**config.mk**
```make
export PLATFORM = ihp-sg13g2
export DESIGN_NAME = gf2_poly_divider_flat
export DESIGN_NICKNAME = d
export VERILOG_FILES = /design/src/rtl/gf2_poly_divider_if.sv /design/src/rtl/gf2_poly_divider.sv /design/src/flat_wrapper.sv
export SDC_FILE = /design/constraint.sdc
export NUM_CORES = 1
export LEC_CHECK = 0
export ABC_CLOCK_PERIOD_IN_PS = 2600
export BUFFER_PORTS_ARGS = -buffer_cell sg13g2_buf_2
export CAP_MARGIN = 30
export CORE_ASPECT_RATIO = 1.75
export CORE_UTILIZATION = 64
export DETAILED_ROUTE_END_ITERATION = 10
export HOLD_SLACK_MARGIN = 0.1
export PLACE_DENSITY = 0.92
export SETUP_SLACK_MARGIN = 0.2
export SLEW_MARGIN = 20
export SYNTH_ARGS = -nofsm -noshare
export SYNTH_HDL_FRONTEND = slang
export SYNTH_SLANG_ARGS = --single-unit
```
**constraint.sdc**
```tcl
create_clock -name clk -period 2.6 [get_ports clk]
set_input_delay 0.13 -clock clk [delete_from_list [all_inputs] [get_ports clk]]
set_output_delay 0.13 -clock clk [all_outputs]
set_load 0.01 [all_outputs]
```
**src/rtl/gf2_poly_divider_if.sv**
```systemverilog
// Request/result bundle for the GF(2) polynomial divider.
// The requester drives start and the operands; the divider returns status and results.
interface gf2_poly_divider_if #(
   parameter int unsigned N = 16
);

   logic             start;
   logic [2*N-2:0]   dividend;
   logic [N-1:0]     divisor;
   logic             busy;
   logic             done;
   logic [2*N-2:0]   quotient;
   logic [N-2:0]     remainder;
   logic             div_by_zero;

   modport master (
      output start,
      output dividend,
      output divisor,
      input  busy,
      input  done,
      input  quotient,
      input  remainder,
      input  div_by_zero
   );

   modport slave (
      input  start,
      input  dividend,
      input  divisor,
      output busy,
      output done,
      output quotient,
      output remainder,
      output div_by_zero
   );

endinterface

```
**src/rtl/gf2_poly_divider.sv**
```systemverilog
// Sequential carry-less (GF(2)) polynomial long divider.
// One dividend bit position is examined per cycle, from x^(2N-2) down to x^0, so the
// latency is fixed at 2N cycles from start to done for any non-zero divisor.
module gf2_poly_divider #(
   parameter int unsigned N = 16
) (
   input logic               clk,
   input logic               rst_n,
   gf2_poly_divider_if.slave bus
);

   localparam int unsigned W  = 2 * N - 1;
   localparam int unsigned KW = $clog2(W);
   localparam int unsigned DW = $clog2(N);

   typedef enum logic [1:0] {StIdle, StRun, StDone} state_e;

   state_e          state_q, state_d;
   logic [W-1:0]    rem_q, rem_d;
   logic [N-1:0]    dreg_q, dreg_d;
   logic [DW-1:0]   deg_q, deg_d;
   logic [KW-1:0]   k_q, k_d;
   logic [W-1:0]    quot_q, quot_d;
   logic [N-2:0]    remain_q, remain_d;
   logic            dbz_q, dbz_d;

   logic [DW-1:0]   msb_idx;
   logic [KW-1:0]   shamt;
   logic [W-1:0]    dext;
   logic [W-1:0]    rem_step;

   // Degree of the incoming divisor (index of its highest set bit; 0 when divisor is 0).
   always_comb begin
      msb_idx = '0;
      for (int i = 0; i < int'(N); i++) begin
         if (bus.divisor[i]) msb_idx = DW'(i);
      end
   end

   // Next-state and datapath: accept a job, then one reduction step per RUN cycle.
   always_comb begin
      state_d  = state_q;
      rem_d    = rem_q;
      dreg_d   = dreg_q;
      deg_d    = deg_q;
      k_d      = k_q;
      quot_d   = quot_q;
      remain_d = remain_q;
      dbz_d    = dbz_q;
      shamt    = k_q - KW'(deg_q);
      dext     = {{(N - 1){1'b0}}, dreg_q};
      rem_step = rem_q;

      unique case (state_q)
         StIdle, StDone: begin
            if (bus.start) begin
               rem_d    = bus.dividend;
               dreg_d   = bus.divisor;
               deg_d    = msb_idx;
               k_d      = KW'(2 * N - 2);
               quot_d   = '0;
               remain_d = '0;
               dbz_d    = (bus.divisor == '0);
               state_d  = (bus.divisor == '0) ? StDone : StRun;
            end else if (state_q == StDone) begin
               state_d = StIdle;
            end
         end
         StRun: begin
            // Cancel the leading term at x^k by the divisor aligned to that degree.
            if (k_q >= KW'(deg_q) && rem_q[k_q]) begin
               rem_step      = rem_q ^ (dext << shamt);
               quot_d[shamt] = 1'b1;
            end
            rem_d = rem_step;
            if (k_q == '0) begin
               // All terms of degree >= deg(divisor) are now zero.
               remain_d = rem_step[N-2:0];
               state_d  = StDone;
            end else begin
               k_d = k_q - KW'(1);
            end
         end
         default: state_d = StIdle;
      endcase
   end

   // State and working registers; asynchronous reset discards any job in flight.
   always_ff @(posedge clk or negedge rst_n) begin
      if (!rst_n) begin
         state_q  <= StIdle;
         rem_q    <= '0;
         dreg_q   <= '0;
         deg_q    <= '0;
         k_q      <= '0;
         quot_q   <= '0;
         remain_q <= '0;
         dbz_q    <= 1'b0;
      end else begin
         state_q  <= state_d;
         rem_q    <= rem_d;
         dreg_q   <= dreg_d;
         deg_q    <= deg_d;
         k_q      <= k_d;
         quot_q   <= quot_d;
         remain_q <= remain_d;
         dbz_q    <= dbz_d;
      end
   end

   assign bus.busy        = (state_q == StRun);
   assign bus.done        = (state_q == StDone);
   assign bus.quotient    = quot_q;
   assign bus.remainder   = remain_q;
   assign bus.div_by_zero = dbz_q;

endmodule

```
**src/flat_wrapper.sv**
```systemverilog
// flat-port wrapper written by rule: the top's interface ports become plain ports
module gf2_poly_divider_flat 
#(
   parameter int unsigned N = 16
)
  (clk, rst_n, bus_start, bus_dividend, bus_divisor, bus_busy, bus_done, bus_quotient, bus_remainder, bus_div_by_zero);
  gf2_poly_divider_if #(.N(N)) bus_i ();
  input logic clk;
  input logic rst_n;
  input wire logic [$bits(bus_i.start)-1:0] bus_start;
  input wire logic [$bits(bus_i.dividend)-1:0] bus_dividend;
  input wire logic [$bits(bus_i.divisor)-1:0] bus_divisor;
  output wire logic [$bits(bus_i.busy)-1:0] bus_busy;
  output wire logic [$bits(bus_i.done)-1:0] bus_done;
  output wire logic [$bits(bus_i.quotient)-1:0] bus_quotient;
  output wire logic [$bits(bus_i.remainder)-1:0] bus_remainder;
  output wire logic [$bits(bus_i.div_by_zero)-1:0] bus_div_by_zero;
  assign bus_i.start = bus_start;
  assign bus_i.dividend = bus_dividend;
  assign bus_i.divisor = bus_divisor;
  assign bus_busy = bus_i.busy;
  assign bus_done = bus_i.done;
  assign bus_quotient = bus_i.quotient;
  assign bus_remainder = bus_i.remainder;
  assign bus_div_by_zero = bus_i.div_by_zero;
  gf2_poly_divider #(.N(N)) u_core (.clk(clk), .rst_n(rst_n), .bus(bus_i));
endmodule
```
; ---- Word-level counts from Yosys, hierarchy flattened
; Index checks and enable logic that the tools add are counted.
[word_totals]
inputBits = 50
reg_bits = 105
wordCells = 74
out_inout_bits = 49
[classes]
reduce_logical = 13
n_eq_ne = 7
muxes = 36
shifts = 1
bitwise = 2
add_sub_neg = 2
n_lt_le_gt_ge = 4
[op_table]
columns = op, count
row1 = two-way mux 31 bit, 4
row2 = one-hot mux 31 bit (2 select lines), 2
row3 = two-way mux 4 bit, 14
row4 = bitwise OR 31 bit, 1
row5 = << shifter 16 x 5 -> 31 bit, 1
row6 = bitwise XOR 31 bit, 1
row7 = two-way mux 15 bit, 2
row8 = one-hot mux 15 bit (2 select lines), 1
row9 = logical NOT 16 bit, 1
row10 = "less-than comparator 5 x 6 -> 1 bit, second input constant", 2
row11 = two-way mux 5 bit, 2
row12 = one-hot mux 5 bit (2 select lines), 1
row13 = AND reduction 3 bit, 3
row14 = two-way mux 2 bit, 4
row15 = AND reduction 2 bit, 3
row16 = binary-select mux 1 bit (select 5 bit), 1
row17 = demux 1 bit (select 5 bit), 1
row18 = "greater-or-equal comparator 5 x 1 -> 1 bit, second input constant", 1
row19 = greater-or-equal comparator 5 x 4 -> 1 bit, 1
row20 = logical NOT 5 bit, 1
row21 = "subtractor 5 x 1 -> 5 bit, second input constant", 1
row22 = subtractor 5 x 4 -> 5 bit, 1
row23 = "!= test 2 x 1 -> 1 bit, second input constant", 2
row24 = "!= test 2 bit, second input constant", 2
row25 = 9 further kinds, 12

; ---- Logic depth before layout (Yosys ltp)
; Gate-level depths: netlist (run 1).
[logic_depth]
depth_word = 15
depth_mapped = 13
mapped_depth_nobuf = 8

; ---- Worst setup path before layout (run 1)
; No wires, ideal clock.
[synth_timing]
path_type = flip-flop to flip-flop
from = register u_core.k_q[1]
to = register u_core.rem_q[22]
synth_period_minus_slack_ns = 1.609
path_slack_ns = 0.991
path_stages_with_launch = 12
arrival_time_ns = 1.483
cell_sequence = dfrbpq_1 buf_8 buf_8 nor2b_2 a21o_2 xor2_1 buf_4 buf_4 mux2_2 o21ai_1 a21o_1 nand3_1
[synth_between]
elab_chain_len = 5
elab_cells_between_ends = 11
cone_classes = add/sub: 1 / order compare: 1 / eq/ne: 1 / shift: 1 / mux: 4 / bitwise: 1 / reduce/logical: 2
[synth_lines]
columns = item, line_no
row1 = start: declaration, gf2_poly_divider.sv:22  ; logic [KW-1:0] k_q, k_d;
row2 = start signal: assignment, gf2_poly_divider.sv:104  ; k_q <= k_d;
row3 = subtractor 5 x 4 -> 5 bit or binary-select mux 1 bit (select 5 bit) (tied branches), "gf2_poly_divider.sv:50, gf2_poly_divider.sv:71"
row4 = << shifter 16 x 5 -> 31 bit or two-way mux 1 bit (tied branches), "gf2_poly_divider.sv:72, gf2_poly_divider.sv:71"
row5 = bitwise XOR 31 bit or logical AND 1 bit (tied branches), "gf2_poly_divider.sv:72, gf2_poly_divider.sv:71"
row6 = two-way mux 31 bit or != test 2 x 1 -> 1 bit (tied branches), n/a
row7 = one-hot mux 31 bit (2 select lines) or AND reduction 3 bit (tied branches), n/a
row8 = end signal: assignment, gf2_poly_divider.sv:101  ; rem_q <= rem_d;
row9 = end: declaration, gf2_poly_divider.sv:19  ; logic [W-1:0] rem_q, rem_d;
; Several ways; a longest one is shown, not always the timed one. The select of a mux whose other input is x is not followed.
; A chain may end at the register's enable or synchronous reset.

; ---- Final worst setup path (run 1)
[layout_timing]
from = register u_core.k_q[0]
to = register u_core.rem_q[27]
; The elaborated chain is that of the path after synthesis.

==> results.md, run 1 <==
Place:
- The port buffer count is between 90 and 100.
- The global placer's final weighted congestion is 0.523.
- After legalization and detailed placement, the total HPWL measured about 23000 microns.

Final layout:
- Of the cells placed in the final design, the portion with a size suffix greater than 1 is 0.145.
- In the final layout, flip-flops and latches occupy 5140 sq um.
- For this run, the post-layout net count is 1104.
- 0 antenna diodes ended up in the layout.
- Relative to the synthesized area, the layout overhead comes to 17.0%.
- Summing all multi-input logic gate instances after layout gives 6750 sq um.
- After filler insertion, the fill cell instance count of the layout stands at 842.

GRT:
- The initial antenna violation count is 0.
- The first global-routing pass estimated 49000 microns of wire.
- Entering global routing, the biggest net connects 17 pins.
- The global-route total usage across every layer is 0.133.
- Global routing finished with a remaining overflow of 0.
- The via count of the first global-routing pass is 7075.

Synth:
- The number of synthesized register bits is 105.
- Sorting the synthesized cells by area gives the leading types as dfrbpq_1 (39%), nor2_1 (5.6%), o21ai_1 (5.2%), a22oi_1 (4.4%), a21oi_1 (3.8%).
- Ranked by instance count, the synthesized netlist is headed by dfrbpq_1 (105), nor2_1 (102), o21ai_1 (76).
- The average instance area after synthesis is between 15 and 20 sq um.
- The biggest area contributor in the post-synthesis netlist is dfrbpq_1.
- The number of nets handed over by synthesis was 919.
- The combined area of all synthesized cells is 13100 sq um.
- Synthesis instantiated 37 different standard cells from the library.
- For this run, the register share of the synthesized area comes to 0.392.
- The most instantiated library cell after synthesis is dfrbpq_1.
- The Yosys warning count is 1.
- After technology mapping, the gate count stands at 869.
- For this run, the leading register cell type out of synthesis is dfrbpq_1.
- The share of synthesized area in the top cell type comes to 0.392.

Setup path:
- The largest single stage delay on the critical path is about 0.25 ns.
- The maximum fanout encountered on the critical timing path is 8.
- The data arrival time of the worst path is 2.41 ns.
- The reg2reg setup slack is 0.38 ns.
- The most critical setup path has its startpoint at u_core.k_q[0]$_DFFE_PN0P_.
- Data on the critical path is required at its endpoint by 2.79 ns.
- The worst setup path is captured at a register.
- The worst flop-to-flop path endpoint is u_core.rem_q[27]$_DFFE_PN0P_.
- The startpoint class of the critical path is a register.
- For the worst flop-to-flop path, the logic depth is 11.
- The signal on the critical path passes through buf_1, nand2b_1, a21o_2, xnor2_1, buf_2, buf_1, a21o_1, nor2_1, a221oi_1, mux2_1, nand2b_1.
- The critical path class is reg2reg.
- The worst reg2reg path startpoint is u_core.k_q[0]$_DFFE_PN0P_.
- Among all stages on the critical path, the largest delay is contributed by a221oi_1.

Die:
- In this run the count of I/O pins placed on the die edge is 99.
- The well tap count is 0.
- Measured along the y axis, the die boundary spans 225 microns.
- The die span in x is 143 microns.
- The die covers 32200 sq um.
- The core region is 20000 sq um.
- The row count is approximately 50.
- The effective utilization at floorplan is 0.657.

Run status:
- The run finished, with violations left.
- The checks that failed: fanout limit.

STA:
- The final total negative setup slack is 0 ns.
- The number of max-slew violations in the final report is 0.
- The post-route minimum period is 2.22 ns.
- The final worst clock skew is 0.00578 ns.
- The total count of hold-check failures in the final report is 0.
- Setup violations remaining at the end of the flow were counted as 0.
- The maximum frequency from static timing analysis is 450 MHz.
- At the pin with the least slew margin, the transition time is 0.383 ns.
- In the finished design, the share of the clock period the worst path needs comes to 0.854.
- The number of max-fanout violations in the final report came to 1.
- In this run the tightest slew margin relative to its limit is 0.847.
- Setup repair after global routing left no endpoint under its margin.

Clock tree:
- The clock net in this run drives a total of 105 sinks.
- At the later pin of the worst-skew pair, clock insertion delay measures about 0.3 ns.
- The number of buffers created by CTS is 17.
- After clock tree synthesis, the clock-pin slew on the worst setup and hold paths is 0.03 ns.
- The buffer depth of the longest clock path is 2.
- The root buffer cell is buf_8.
- TritonCTS built the clock tree.
- The H-tree level count is 4.

Detailed routing:
- In the routed layout, each cell is associated on average with a via count of 7.18.
- In the final routing, the length of wire on Metal2 measures 16100 microns.
- Wire segments on Metal3 add up to 10800 microns in the final route.
- In this run the remaining antenna-violating nets after routing total 0.
- Summed over all nets, wire length on Metal4 after detailed routing comes to 4420 microns.
- The first detailed-routing pass ran for 5 iterations.
- The number of remaining DRC errors is 0.
- The aggregate routed wire length is between 30000 and 40000 microns.
- After the first detailed-routing iteration, the DRC count stood at 899.
- Across all layers, the routed design uses 7605 vias.
- The mean routed wirelength per cell is 29.7 microns.

Worst hold path:
- The worst min-delay path startpoint is bus_start.
- The terminating pin of the worst hold path is u_core.rem_q[3]$_DFFE_PN0P_.
- The worst hold-check path type is in2reg.
- Along the worst hold path, the cell count comes to 4.

Flow run:
- The number of max-cap violations is 0.
-- sequential cells by signal, indices dropped and copies added, names as in the netlist --
signal,flops
u_core.bus.div_by_zero,1
u_core.bus.quotient,31
u_core.k_q,5
u_core.deg_q,4
u_core.dreg_q,16
u_core.state_q,2
u_core.bus.remainder,15
u_core.rem_q,31
-- logic make-up after synthesis --
logic type      synth area share
mux                       0.0667
xor+xnor                  0.0232
buf+inv                   0.0949
flops                      0.392
compound gates             0.180
simple gates               0.243
-- layer usage --
metal	global-route usage	vias up	share of wire
Metal5	0	-	0.0018
Metal1	-	3555	-
Metal3	0.156	530	0.34
Metal4	0.0314	20	0.14
Metal2	0.367	3500	0.51
-- worst max-delay path by stage --
stage                                   endpoint  cells after the start
global placement    u_core.rem_q[27]$_DFFE_PN0P_                     11
finish              u_core.rem_q[27]$_DFFE_PN0P_                     11
global route        u_core.rem_q[27]$_DFFE_PN0P_                     11
detailed placement  u_core.rem_q[24]$_DFFE_PN0P_                     12
CTS                 u_core.rem_q[22]$_DFFE_PN0P_                     12
floorplan           u_core.rem_q[22]$_DFFE_PN0P_                     11
-- through the flow --
stage / hold WS [ns] / util / instance area (sq um) / cells / setup slack [ns]
3_5_place_dp: 0.274 / 0.688 / 13800 / 984 / 0.440
3_3_place_gp: 0.271 / 0.688 / 13800 / 984 / 0.478
4_1_cts: 0.204 / 0.767 / 15300 / 1056 / 0.405
2_1_floorplan: 0.226 / - / 13100 / 869 / 0.991
6_report: 0.220 / 0.768 / 15400 / 1059 / 0.379
5_1_grt: 0.222 / 0.768 / 15400 / 1059 / 0.246
-- repair_timing --
item	in CTS	in global routing
hold endpoints to repair	51	0
setup buffers	0	3
hold buffers	48	0
setup endpoints to repair	0	1
gates resized for setup	0	1
-- layout by cell type, fill, tap and decap left out, types with 7 or more instances in the layout --
cell type,count
nor2b_1,13
or3_1,12
nand3_1,52
buf_16,16
or2_1,11
dfrbpq_1,105
a221oi_1,25
o21ai_1,76
buf_1,93
mux2_1,22
nand2b_1,14
a22oi_1,53
nor4_1,13
mux4_1,12
buf_2,106
inv_1,53
nor2_1,102
dlygate4sd3_1,48
xnor2_1,15
a21oi_1,55
and2_1,11
nor3_1,41
nand2_1,35
a21o_1,10
nor3_2,7
nand3b_1,18
-- final cells by class --
cell class                      instances  share of cell area
Clock buffer                           17              0.0488
Clock inverter                          7             0.00248
Inverter                               48              0.0172
Multi-Input combinational cell        635               0.439
Sequential cell                       105               0.335
Timing Repair Buffer                  247               0.158
-- worst max-delay path: cells and delay by family (launching register included) --
family / cells / cell delay [ns]
buffers and inverters: 3 / 0.55
DFF: 1 / 0.22
and+or+nand+nor: 3 / 0.31
AOI/OAI and AO/OA: 3 / 0.62
xor gates and xnor gates: 1 / 0.18
muxes: 1 / 0.22
Power of run 1 is left out: the tool's default activity adds up to more than one toggle a clock period on the data nets, which glitch-free logic cannot reach.
==> inputs of run 2 (changes only) <==
--- a/config.mk
+++ b/config.mk
@@ -9,10 +9,10 @@
 export BUFFER_PORTS_ARGS = -buffer_cell sg13g2_buf_2
 export CAP_MARGIN = 30
 export CORE_ASPECT_RATIO = 1.75
-export CORE_UTILIZATION = 64
+export CORE_UTILIZATION = 55
 export DETAILED_ROUTE_END_ITERATION = 10
 export HOLD_SLACK_MARGIN = 0.1
-export PLACE_DENSITY = 0.92
+export PLACE_DENSITY = 0.81
 export SETUP_SLACK_MARGIN = 0.2
 export SLEW_MARGIN = 20
 export SYNTH_ARGS = -nofsm -noshare
==> run 2 against run 1 <==
Net effect: the run still ends with fanout limit unresolved; flip-flop and latch count did not move; maximum frequency is 0.38% lower; wire length rose by 0.61%; hold slack improved by 0.059 ns; first-iteration DRC count shrank 26%; count of clock-buffer cells in the layout is the same; largest cell class unchanged.
==> results.md, run 2 (same netlist as run 1, synthesis figures left out) <==
Clock tree:
- The root buffer cell chosen for the clock tree is buf_8.
- The clock slew seen by the registers of the worst setup and hold paths is 0.03 ns (about the same).
- The number of buffers created by CTS is 17 (unchanged).
- The quantity of gates resized following cts is 0 (unchanged).
- The buffer depth of the longest clock path was 2 (unchanged).
- The clock sink count is 105 (unchanged).
- The H-tree level count was 4 (unchanged).
- TritonCTS built the clock tree.
- The clock network latency to the later pin of the worst-skew pair was 0.30 ns (about the same).

Detailed routing:
- The length of routed Metal4 wiring is 3360 microns (-24%).
- The routed via count divided by cell count is 6.99 (-2.6%).
- The number of design-rule violations left by the first detailed-router iteration came to 662 (-26%).
- The wire length the detailed router placed on Metal2 is 16600 microns (+2.9%).
- The aggregate routed wire length is 31700 microns (+0.61%).
- The mean routed wirelength per cell was 29.7 microns (about the same).
- The number of search-and-repair iterations in the first detailed-routing pass is 5 (unchanged).
- The number of remaining DRC errors is 0 (unchanged).
- The amount of wire on Metal3 after detailed routing is 11700 microns (+7.5%).
- The count of nets left with antenna violations after detail routing is 0 (unchanged).
- The total number of vias is 7447 (-2.1%).

STA:
- The worst slew slack as a fraction of its limit is 0.832 (-0.0151).
- Setup repair after global routing left no endpoint under its margin.
- The number of max-fanout violations in the final report is 1 (unchanged).
- The number of max-slew violations in the final report is 0 (unchanged).
- The total count of hold-check failures in the final report is 0 (unchanged).
- The slew at the pin closest to its max-slew limit is 0.421 ns (+0.0378 ns).
- The final worst clock skew is 0.00653 ns (+0.000752 ns).
- The number of endpoints failing setup at the final stage is 0 (unchanged).
- The worst-case hold slack was 0.280 ns (+0.0592 ns).
- The maximum frequency from static timing analysis was 449 MHz (-0.38%).
- The final total negative setup slack is 0 ns (unchanged).
- The post-route minimum period is 2.23 ns (+0.00838 ns).
- The fraction of the cycle the final worst path needs was 0.858 (+0.00322).

Flow run:
- The number of max-cap violations is 0 (unchanged).

Final layout:
- The proportion of layout cells with a drive suffix above 1 is 0.139 (-0.00645).
- Leaving out fill and tap cells, the most frequent cell in the layout is dfrbpq_1.
- Compared with the post-synthesis result, the final layout area differs by 17.3%.
- The number of diodes is 0 (unchanged).
- The number of standard cells in the final layout excluding fillers is 1065 (+0.57%).
- In the layout the commonest cells are dfrbpq_1 (105), buf_1 (104), nor2_1 (102), buf_2 (100), o21ai_1 (76).
- The final-stage net count is 1110 (+0.54%).

Setup path:
- The worst setup path is launched from a register.
- The worst endpoint required time is 2.78 ns (about the same).
- The data arrival time of the worst path is 2.41 ns (about the same).
- The worst setup path is of the reg2reg kind.
- The maximum fanout encountered on the critical timing path is 8 (unchanged).
- The category of the worst setup path capture point is a register.
- The cell count of the worst reg-to-reg path came to 10 (-1).

Run status:
- The final reports fail on fanout limit.
- The flow ran to the end, but the final reports show violations.

Die:
- The placeable core area is 23300 sq um (+16%).
- The row count came to 53 (+8.2%).
- The effective utilization at floorplan was 0.564 (-0.0922).
- The overall die height came to 239 microns (+6.6%).
- The floorplan die area came to 36400 sq um (+13%).
- The well tap count is 0 (unchanged).
- The die span in x is 152 microns (+5.9%).
- The number of ports placed on the die boundary is 99 (unchanged).

GRT:
- The global-route total usage across every layer was 0.117 (-0.0165).
- The via count of the first global-routing pass is 7007 (-0.96%).
- The initial antenna violation count is 0 (unchanged).
- The pin count of the biggest net entering global routing was 17 (unchanged).
- The remaining global-route overflow was 0 (unchanged).
- The global-route wire length before repair is 48400 microns (-1.0%).

Place:
- The port buffer count came to 98 (unchanged).
- The global placer's final weighted congestion came to 0.625 (+19%).
- The number of cells in the design after placement was 991 (+0.71%).
- The half-perimeter wire length of the detailed placement result is 24500 microns (+4.4%).

Worst hold path:
- The worst hold-check path type is reg2reg.
- The depth of the worst hold-timing path is 2 (-2).
-- run 2: changes by cell type in the layout (fill, tap and decap cells not counted) --
cell and delta:
nor2b_1 +1, buf_1 +11, buf_4 +1, nor2b_2 -1
buf_2 -6
-- run 2: path summary, 6_finish.rpt --
path / startpoint / endpoint / slack, ns
worst max-delay path: u_core.k_q[0]$_DFFE_PN0P_ / u_core.rem_q[26]$_DFFE_PN0P_ / 0.37
worst min-delay path: u_core.bus.quotient[26]$_DFFE_PN0P_ / u_core.bus.quotient[26]$_DFFE_PN0P_ / 0.28
worst max register to register: u_core.k_q[0]$_DFFE_PN0P_ / u_core.rem_q[26]$_DFFE_PN0P_ / 0.37
worst min register to register: u_core.bus.quotient[26]$_DFFE_PN0P_ / u_core.bus.quotient[26]$_DFFE_PN0P_ / 0.28
max in group asynchronous: rst_n / u_core.rem_q[29]$_DFFE_PN0P_ / 1.32
min in group asynchronous: rst_n / u_core.dreg_q[3]$_DFFE_PN0P_ / 0.44
-- run 2: routing by layer --
metal,vias to the layer above,track usage,part of all wire
Metal2,3432,0.333,0.52
Metal3,439,0.145,0.37
Metal1,3572,-,-
Metal4,4,0.0137,0.11
Metal5,-,0,0.00069
-- run 2: worst max-delay path: stages (launching register included) --
cell	delay, ns
dfrbpq_1	0.20
buf_1	0.17
nor2b_1	0.34
buf_1	0.20
mux2_1	0.19
a22oi_1	0.23
nor2_1	0.22
nor4_1	0.10
nor4_1	0.24
nand3b_1	0.15
nand3_1	0.08
-- run 2: stage by stage --
step	area, sq um	utilization	setup slack, ns
4_1_cts	15400	0.661	0.439
2_1_floorplan	13100	-	0.991
3_3_place_gp	13800	0.593	0.472
5_1_grt	15400	0.662	0.235
6_report	15400	0.662	0.370
3_5_place_dp	13800	0.593	0.436
-- run 2: timing repair --
action                                  in CTS  in global routing
endpoints found under the setup margin       0                  9
setup buffers                                0                  2
hold buffers                                48                  0
hold endpoints to repair                    50                  0
-- run 2: layout make-up --
type | count | area, sq um
Clock inverter | 7 | 38.1
Fill cell | 1177 | 7870
Sequential cell | 105 | 5140
Multi-Input combinational cell | 635 | 6750
Timing Repair Buffer | 253 | 2460
Clock buffer | 17 | 749
Inverter | 48 | 265
Power of run 2 is left out for the same reason.
==> inputs of run 3 (changes only) <==
--- a/config.mk
+++ b/config.mk
@@ -6,10 +6,11 @@
 export NUM_CORES = 1
 export LEC_CHECK = 0
 export ABC_CLOCK_PERIOD_IN_PS = 2600
-export BUFFER_PORTS_ARGS = -buffer_cell sg13g2_buf_2
+export BUFFER_PORTS_ARGS = -buffer_cell sg13g2_buf_4
 export CAP_MARGIN = 30
 export CORE_ASPECT_RATIO = 1.75
 export CORE_UTILIZATION = 55
+export CTS_BUF_LIST = sg13g2_buf_4 sg13g2_buf_8 sg13g2_buf_16
 export DETAILED_ROUTE_END_ITERATION = 10
 export HOLD_SLACK_MARGIN = 0.1
 export PLACE_DENSITY = 0.81
==> run 3 against run 2 <==
Net effect: the flow still finishes with violations (fanout limit); clock skew grew 0.0069 ns; hold slack lost 0.11 ns; flip-flop and latch count unchanged; core utilization increased by 2.1 points; sequential share of layout area down 1.0 points; non-clock buffer count decreased by 4; critical path type unchanged.
==> results.md, run 3 (same netlist as run 1, synthesis figures left out) <==
GRT:
- The via count of the first global-routing pass is 6916 (-1.3%).
- The global-route wire length before repair is 48300 microns (-0.21%).
- The remaining global-route overflow is 0 (unchanged).
- The global-route total usage across every layer is 0.117 (-0.000135).
- The pin count of the biggest net entering global routing was 17 (unchanged).
- The initial antenna violation count came to 0 (unchanged).

Detailed routing:
- The count of nets left with antenna violations after detail routing is 0 (unchanged).
- The amount of wire on Metal3 after detailed routing was 11400 microns (-2.0%).
- The routed via count divided by cell count is 6.93 (-0.96%).
- The number of design-rule violations left by the first detailed-router iteration came to 690 (+4.2%).
- The wire length the detailed router placed on Metal2 came to 16300 microns (-1.9%).
- The number of search-and-repair iterations in the first detailed-routing pass is 5 (unchanged).
- The length of routed Metal4 wiring is 3370 microns (+0.33%).
- The mean routed wirelength per cell came to 29.3 microns (-1.3%).
- The aggregate routed wire length came to 31100 microns (-1.7%).
- The total number of vias was 7348 (-1.3%).
- The number of remaining DRC errors came to 0 (unchanged).

STA:
- The post-route minimum period is 2.22 ns (-0.00930 ns).
- The worst slew slack as a fraction of its limit is 0.803 (-0.0288).
- The total count of hold-check failures in the final report is 0 (unchanged).
- The maximum frequency from static timing analysis is 450 MHz (+0.42%).
- The number of endpoints failing setup at the final stage is 0 (unchanged).
- The final worst clock skew is 0.0134 ns (+0.00686 ns).
- The slew at the pin closest to its max-slew limit is 0.493 ns (+0.0722 ns).
- The fraction of the cycle the final worst path needs is 0.854 (-0.00358).
- The number of max-fanout violations in the final report came to 1 (unchanged).
- Setup repair after global routing left no endpoint under its margin.
- The number of max-slew violations in the final report came to 0 (unchanged).
- The final total negative setup slack is 0 ns (unchanged).

Final layout:
- The fill cell total of the finished layout is 1143 (-2.9%).
- The number of diodes came to 0 (unchanged).
- The library cell used most frequently in the layout, excluding fill and tap cells, is dfrbpq_1.
- The synthesis-to-layout area growth is 21.0%.
- The proportion of layout cells with a drive suffix above 1 is 0.139 (+0.000524).
- The library cells used most frequently in the layout, excluding fill and tap cells, are dfrbpq_1 (105), nor2_1 (102), buf_1 (100), buf_4 (98), o21ai_1 (76).
- The final-stage net count is 1106 (-0.36%).

Place:
- The global placer's final weighted congestion is 0.576 (-7.9%).
- The port buffer count came to 98 (unchanged).
- The half-perimeter wire length of the detailed placement result came to 24500 microns (+0.22%).

Clock tree:
- The clock network latency to the later pin of the worst-skew pair is 0.31 ns (about the same).
- The clock slew seen by the registers of the worst setup and hold paths was 0.03 ns (about the same).
- The number of post-CTS setup repair buffers is 0 (unchanged).
- The H-tree level count was 4 (unchanged).
- The clock sink count is 105 (unchanged).
- The root buffer cell is buf_8.
- The TritonCTS clock tree is built.
- The number of buffers created by CTS is 17 (unchanged).
- The quantity of gates resized following cts is 0 (unchanged).
- The buffer depth of the longest clock path is 2 (unchanged).
- The number of buffers added to fix hold violations after cts was 48 (unchanged).

Die:
- The effective utilization at floorplan was 0.564 (unchanged).
- The floorplan die area is 36400 sq um (unchanged).
- The placeable core area is 23300 sq um (unchanged).
- The overall die height was 239 microns (unchanged).
- The well tap count is 0 (unchanged).
- The die span in x is 152 microns (unchanged).
- The number of ports placed on the die boundary is 99 (unchanged).
- The row count is 53 (unchanged).

Run status:
- The flow ran to the end, but the final reports show violations.
- The final reports fail on fanout limit.

Setup path:
- The startpoint class of the critical path is a register.
- The worst endpoint required time came to 2.79 ns (about the same).
- The data arrival time of the worst path is 2.41 ns (about the same).
- The largest stage delay on the critical path is 0.39 ns (+0.05 ns).
- The dominant cell type by count on the critical path is buf_1.
- The worst setup path is captured at a register.
- The worst setup path is of the reg2reg kind.
- The signal on the critical path passes through buf_1, buf_1, mux4_1, nand3b_1, o21ai_1, a221oi_1, o21ai_1, buf_1, buf_1, nor2_1, mux2_1, nand2b_1.
- The slowest cell on the critical path is o21ai_1.
- The maximum fanout encountered on the critical timing path was 8 (unchanged).

Worst hold path:
- The path class of the tightest hold or removal check is in2reg.

Flow run:
- The number of max-cap violations came to 0 (unchanged).
==> run 3: cell count changes in the layout (fill, tap and decap cells not counted) <==
cell,before,now
buf_1,104,100
buf_2,100,3
buf_4,1,98
==> run 3: worst paths after layout <==
kind,startpoint,endpoint,slack [ns],cells past startpoint
min in group asynchronous,rst_n,u_core.dreg_q[6]$_DFFE_PN0P_,0.40,2
setup / recovery,u_core.k_q[0]$_DFFE_PN0P_,u_core.rem_q[19]$_DFFE_PN0P_,0.38,12
max in group asynchronous,rst_n,u_core.rem_q[30]$_DFFE_PN0P_,1.41,5
hold / removal,bus_start,u_core.bus.quotient[0]$_DFFE_PN0P_,0.17,3
setup reg to reg,u_core.k_q[0]$_DFFE_PN0P_,u_core.rem_q[19]$_DFFE_PN0P_,0.38,12
hold reg to reg,u_core.bus.quotient[7]$_DFFE_PN0P_,u_core.bus.quotient[7]$_DFFE_PN0P_,0.29,2
==> run 3: routing by layer <==
layer   share of wire  vias to the layer above  track usage
Metal5        0.00048                        -            0
Metal4           0.11                        8       0.0193
Metal3           0.37                      398        0.141
Metal2           0.52                     3363        0.333
Metal1              -                     3579            -
==> run 3: cell type report <==
| cell class | count | area [sq um] | area share |
|---|---|---|---|
| multi-input cells | 635 | 6750 | 0.424 |
| repair buffers | 249 | 2960 | 0.186 |
| inverters | 48 | 265 | 0.0167 |
| flip-flops and latches | 105 | 5140 | 0.323 |
| clock inverters | 7 | 38.1 | 0.00240 |
| clock buffers | 17 | 749 | 0.0471 |
==> run 3: critical path, delay by kind of cell (launching register included) <==
| family | cells | cell delay (ns) |
|---|---|---|
| mux | 2 | 0.28 |
| flops | 1 | 0.26 |
| buf+inv | 4 | 0.78 |
| simple gates | 3 | 0.26 |
| compound gates | 3 | 0.53 |
==> run 3: per-stage QoR <==
| stage | worst slack (ns) | hold WS (ns) | instances | cell area [sq um] | util |
|---|---|---|---|---|---|
| floorplan | 0.991 | 0.226 | 869 | 13100 | - |
| global placement | 0.477 | 0.273 | 989 | 14300 | 0.616 |
| detailed placement | 0.439 | 0.279 | 989 | 14300 | 0.616 |
| CTS | 0.443 | 0.176 | 1061 | 15900 | 0.683 |
| global route | 0.247 | 0.194 | 1061 | 15900 | 0.683 |
| finish | 0.380 | 0.168 | 1061 | 15900 | 0.683 |
Power of run 3 is left out for the same reason.
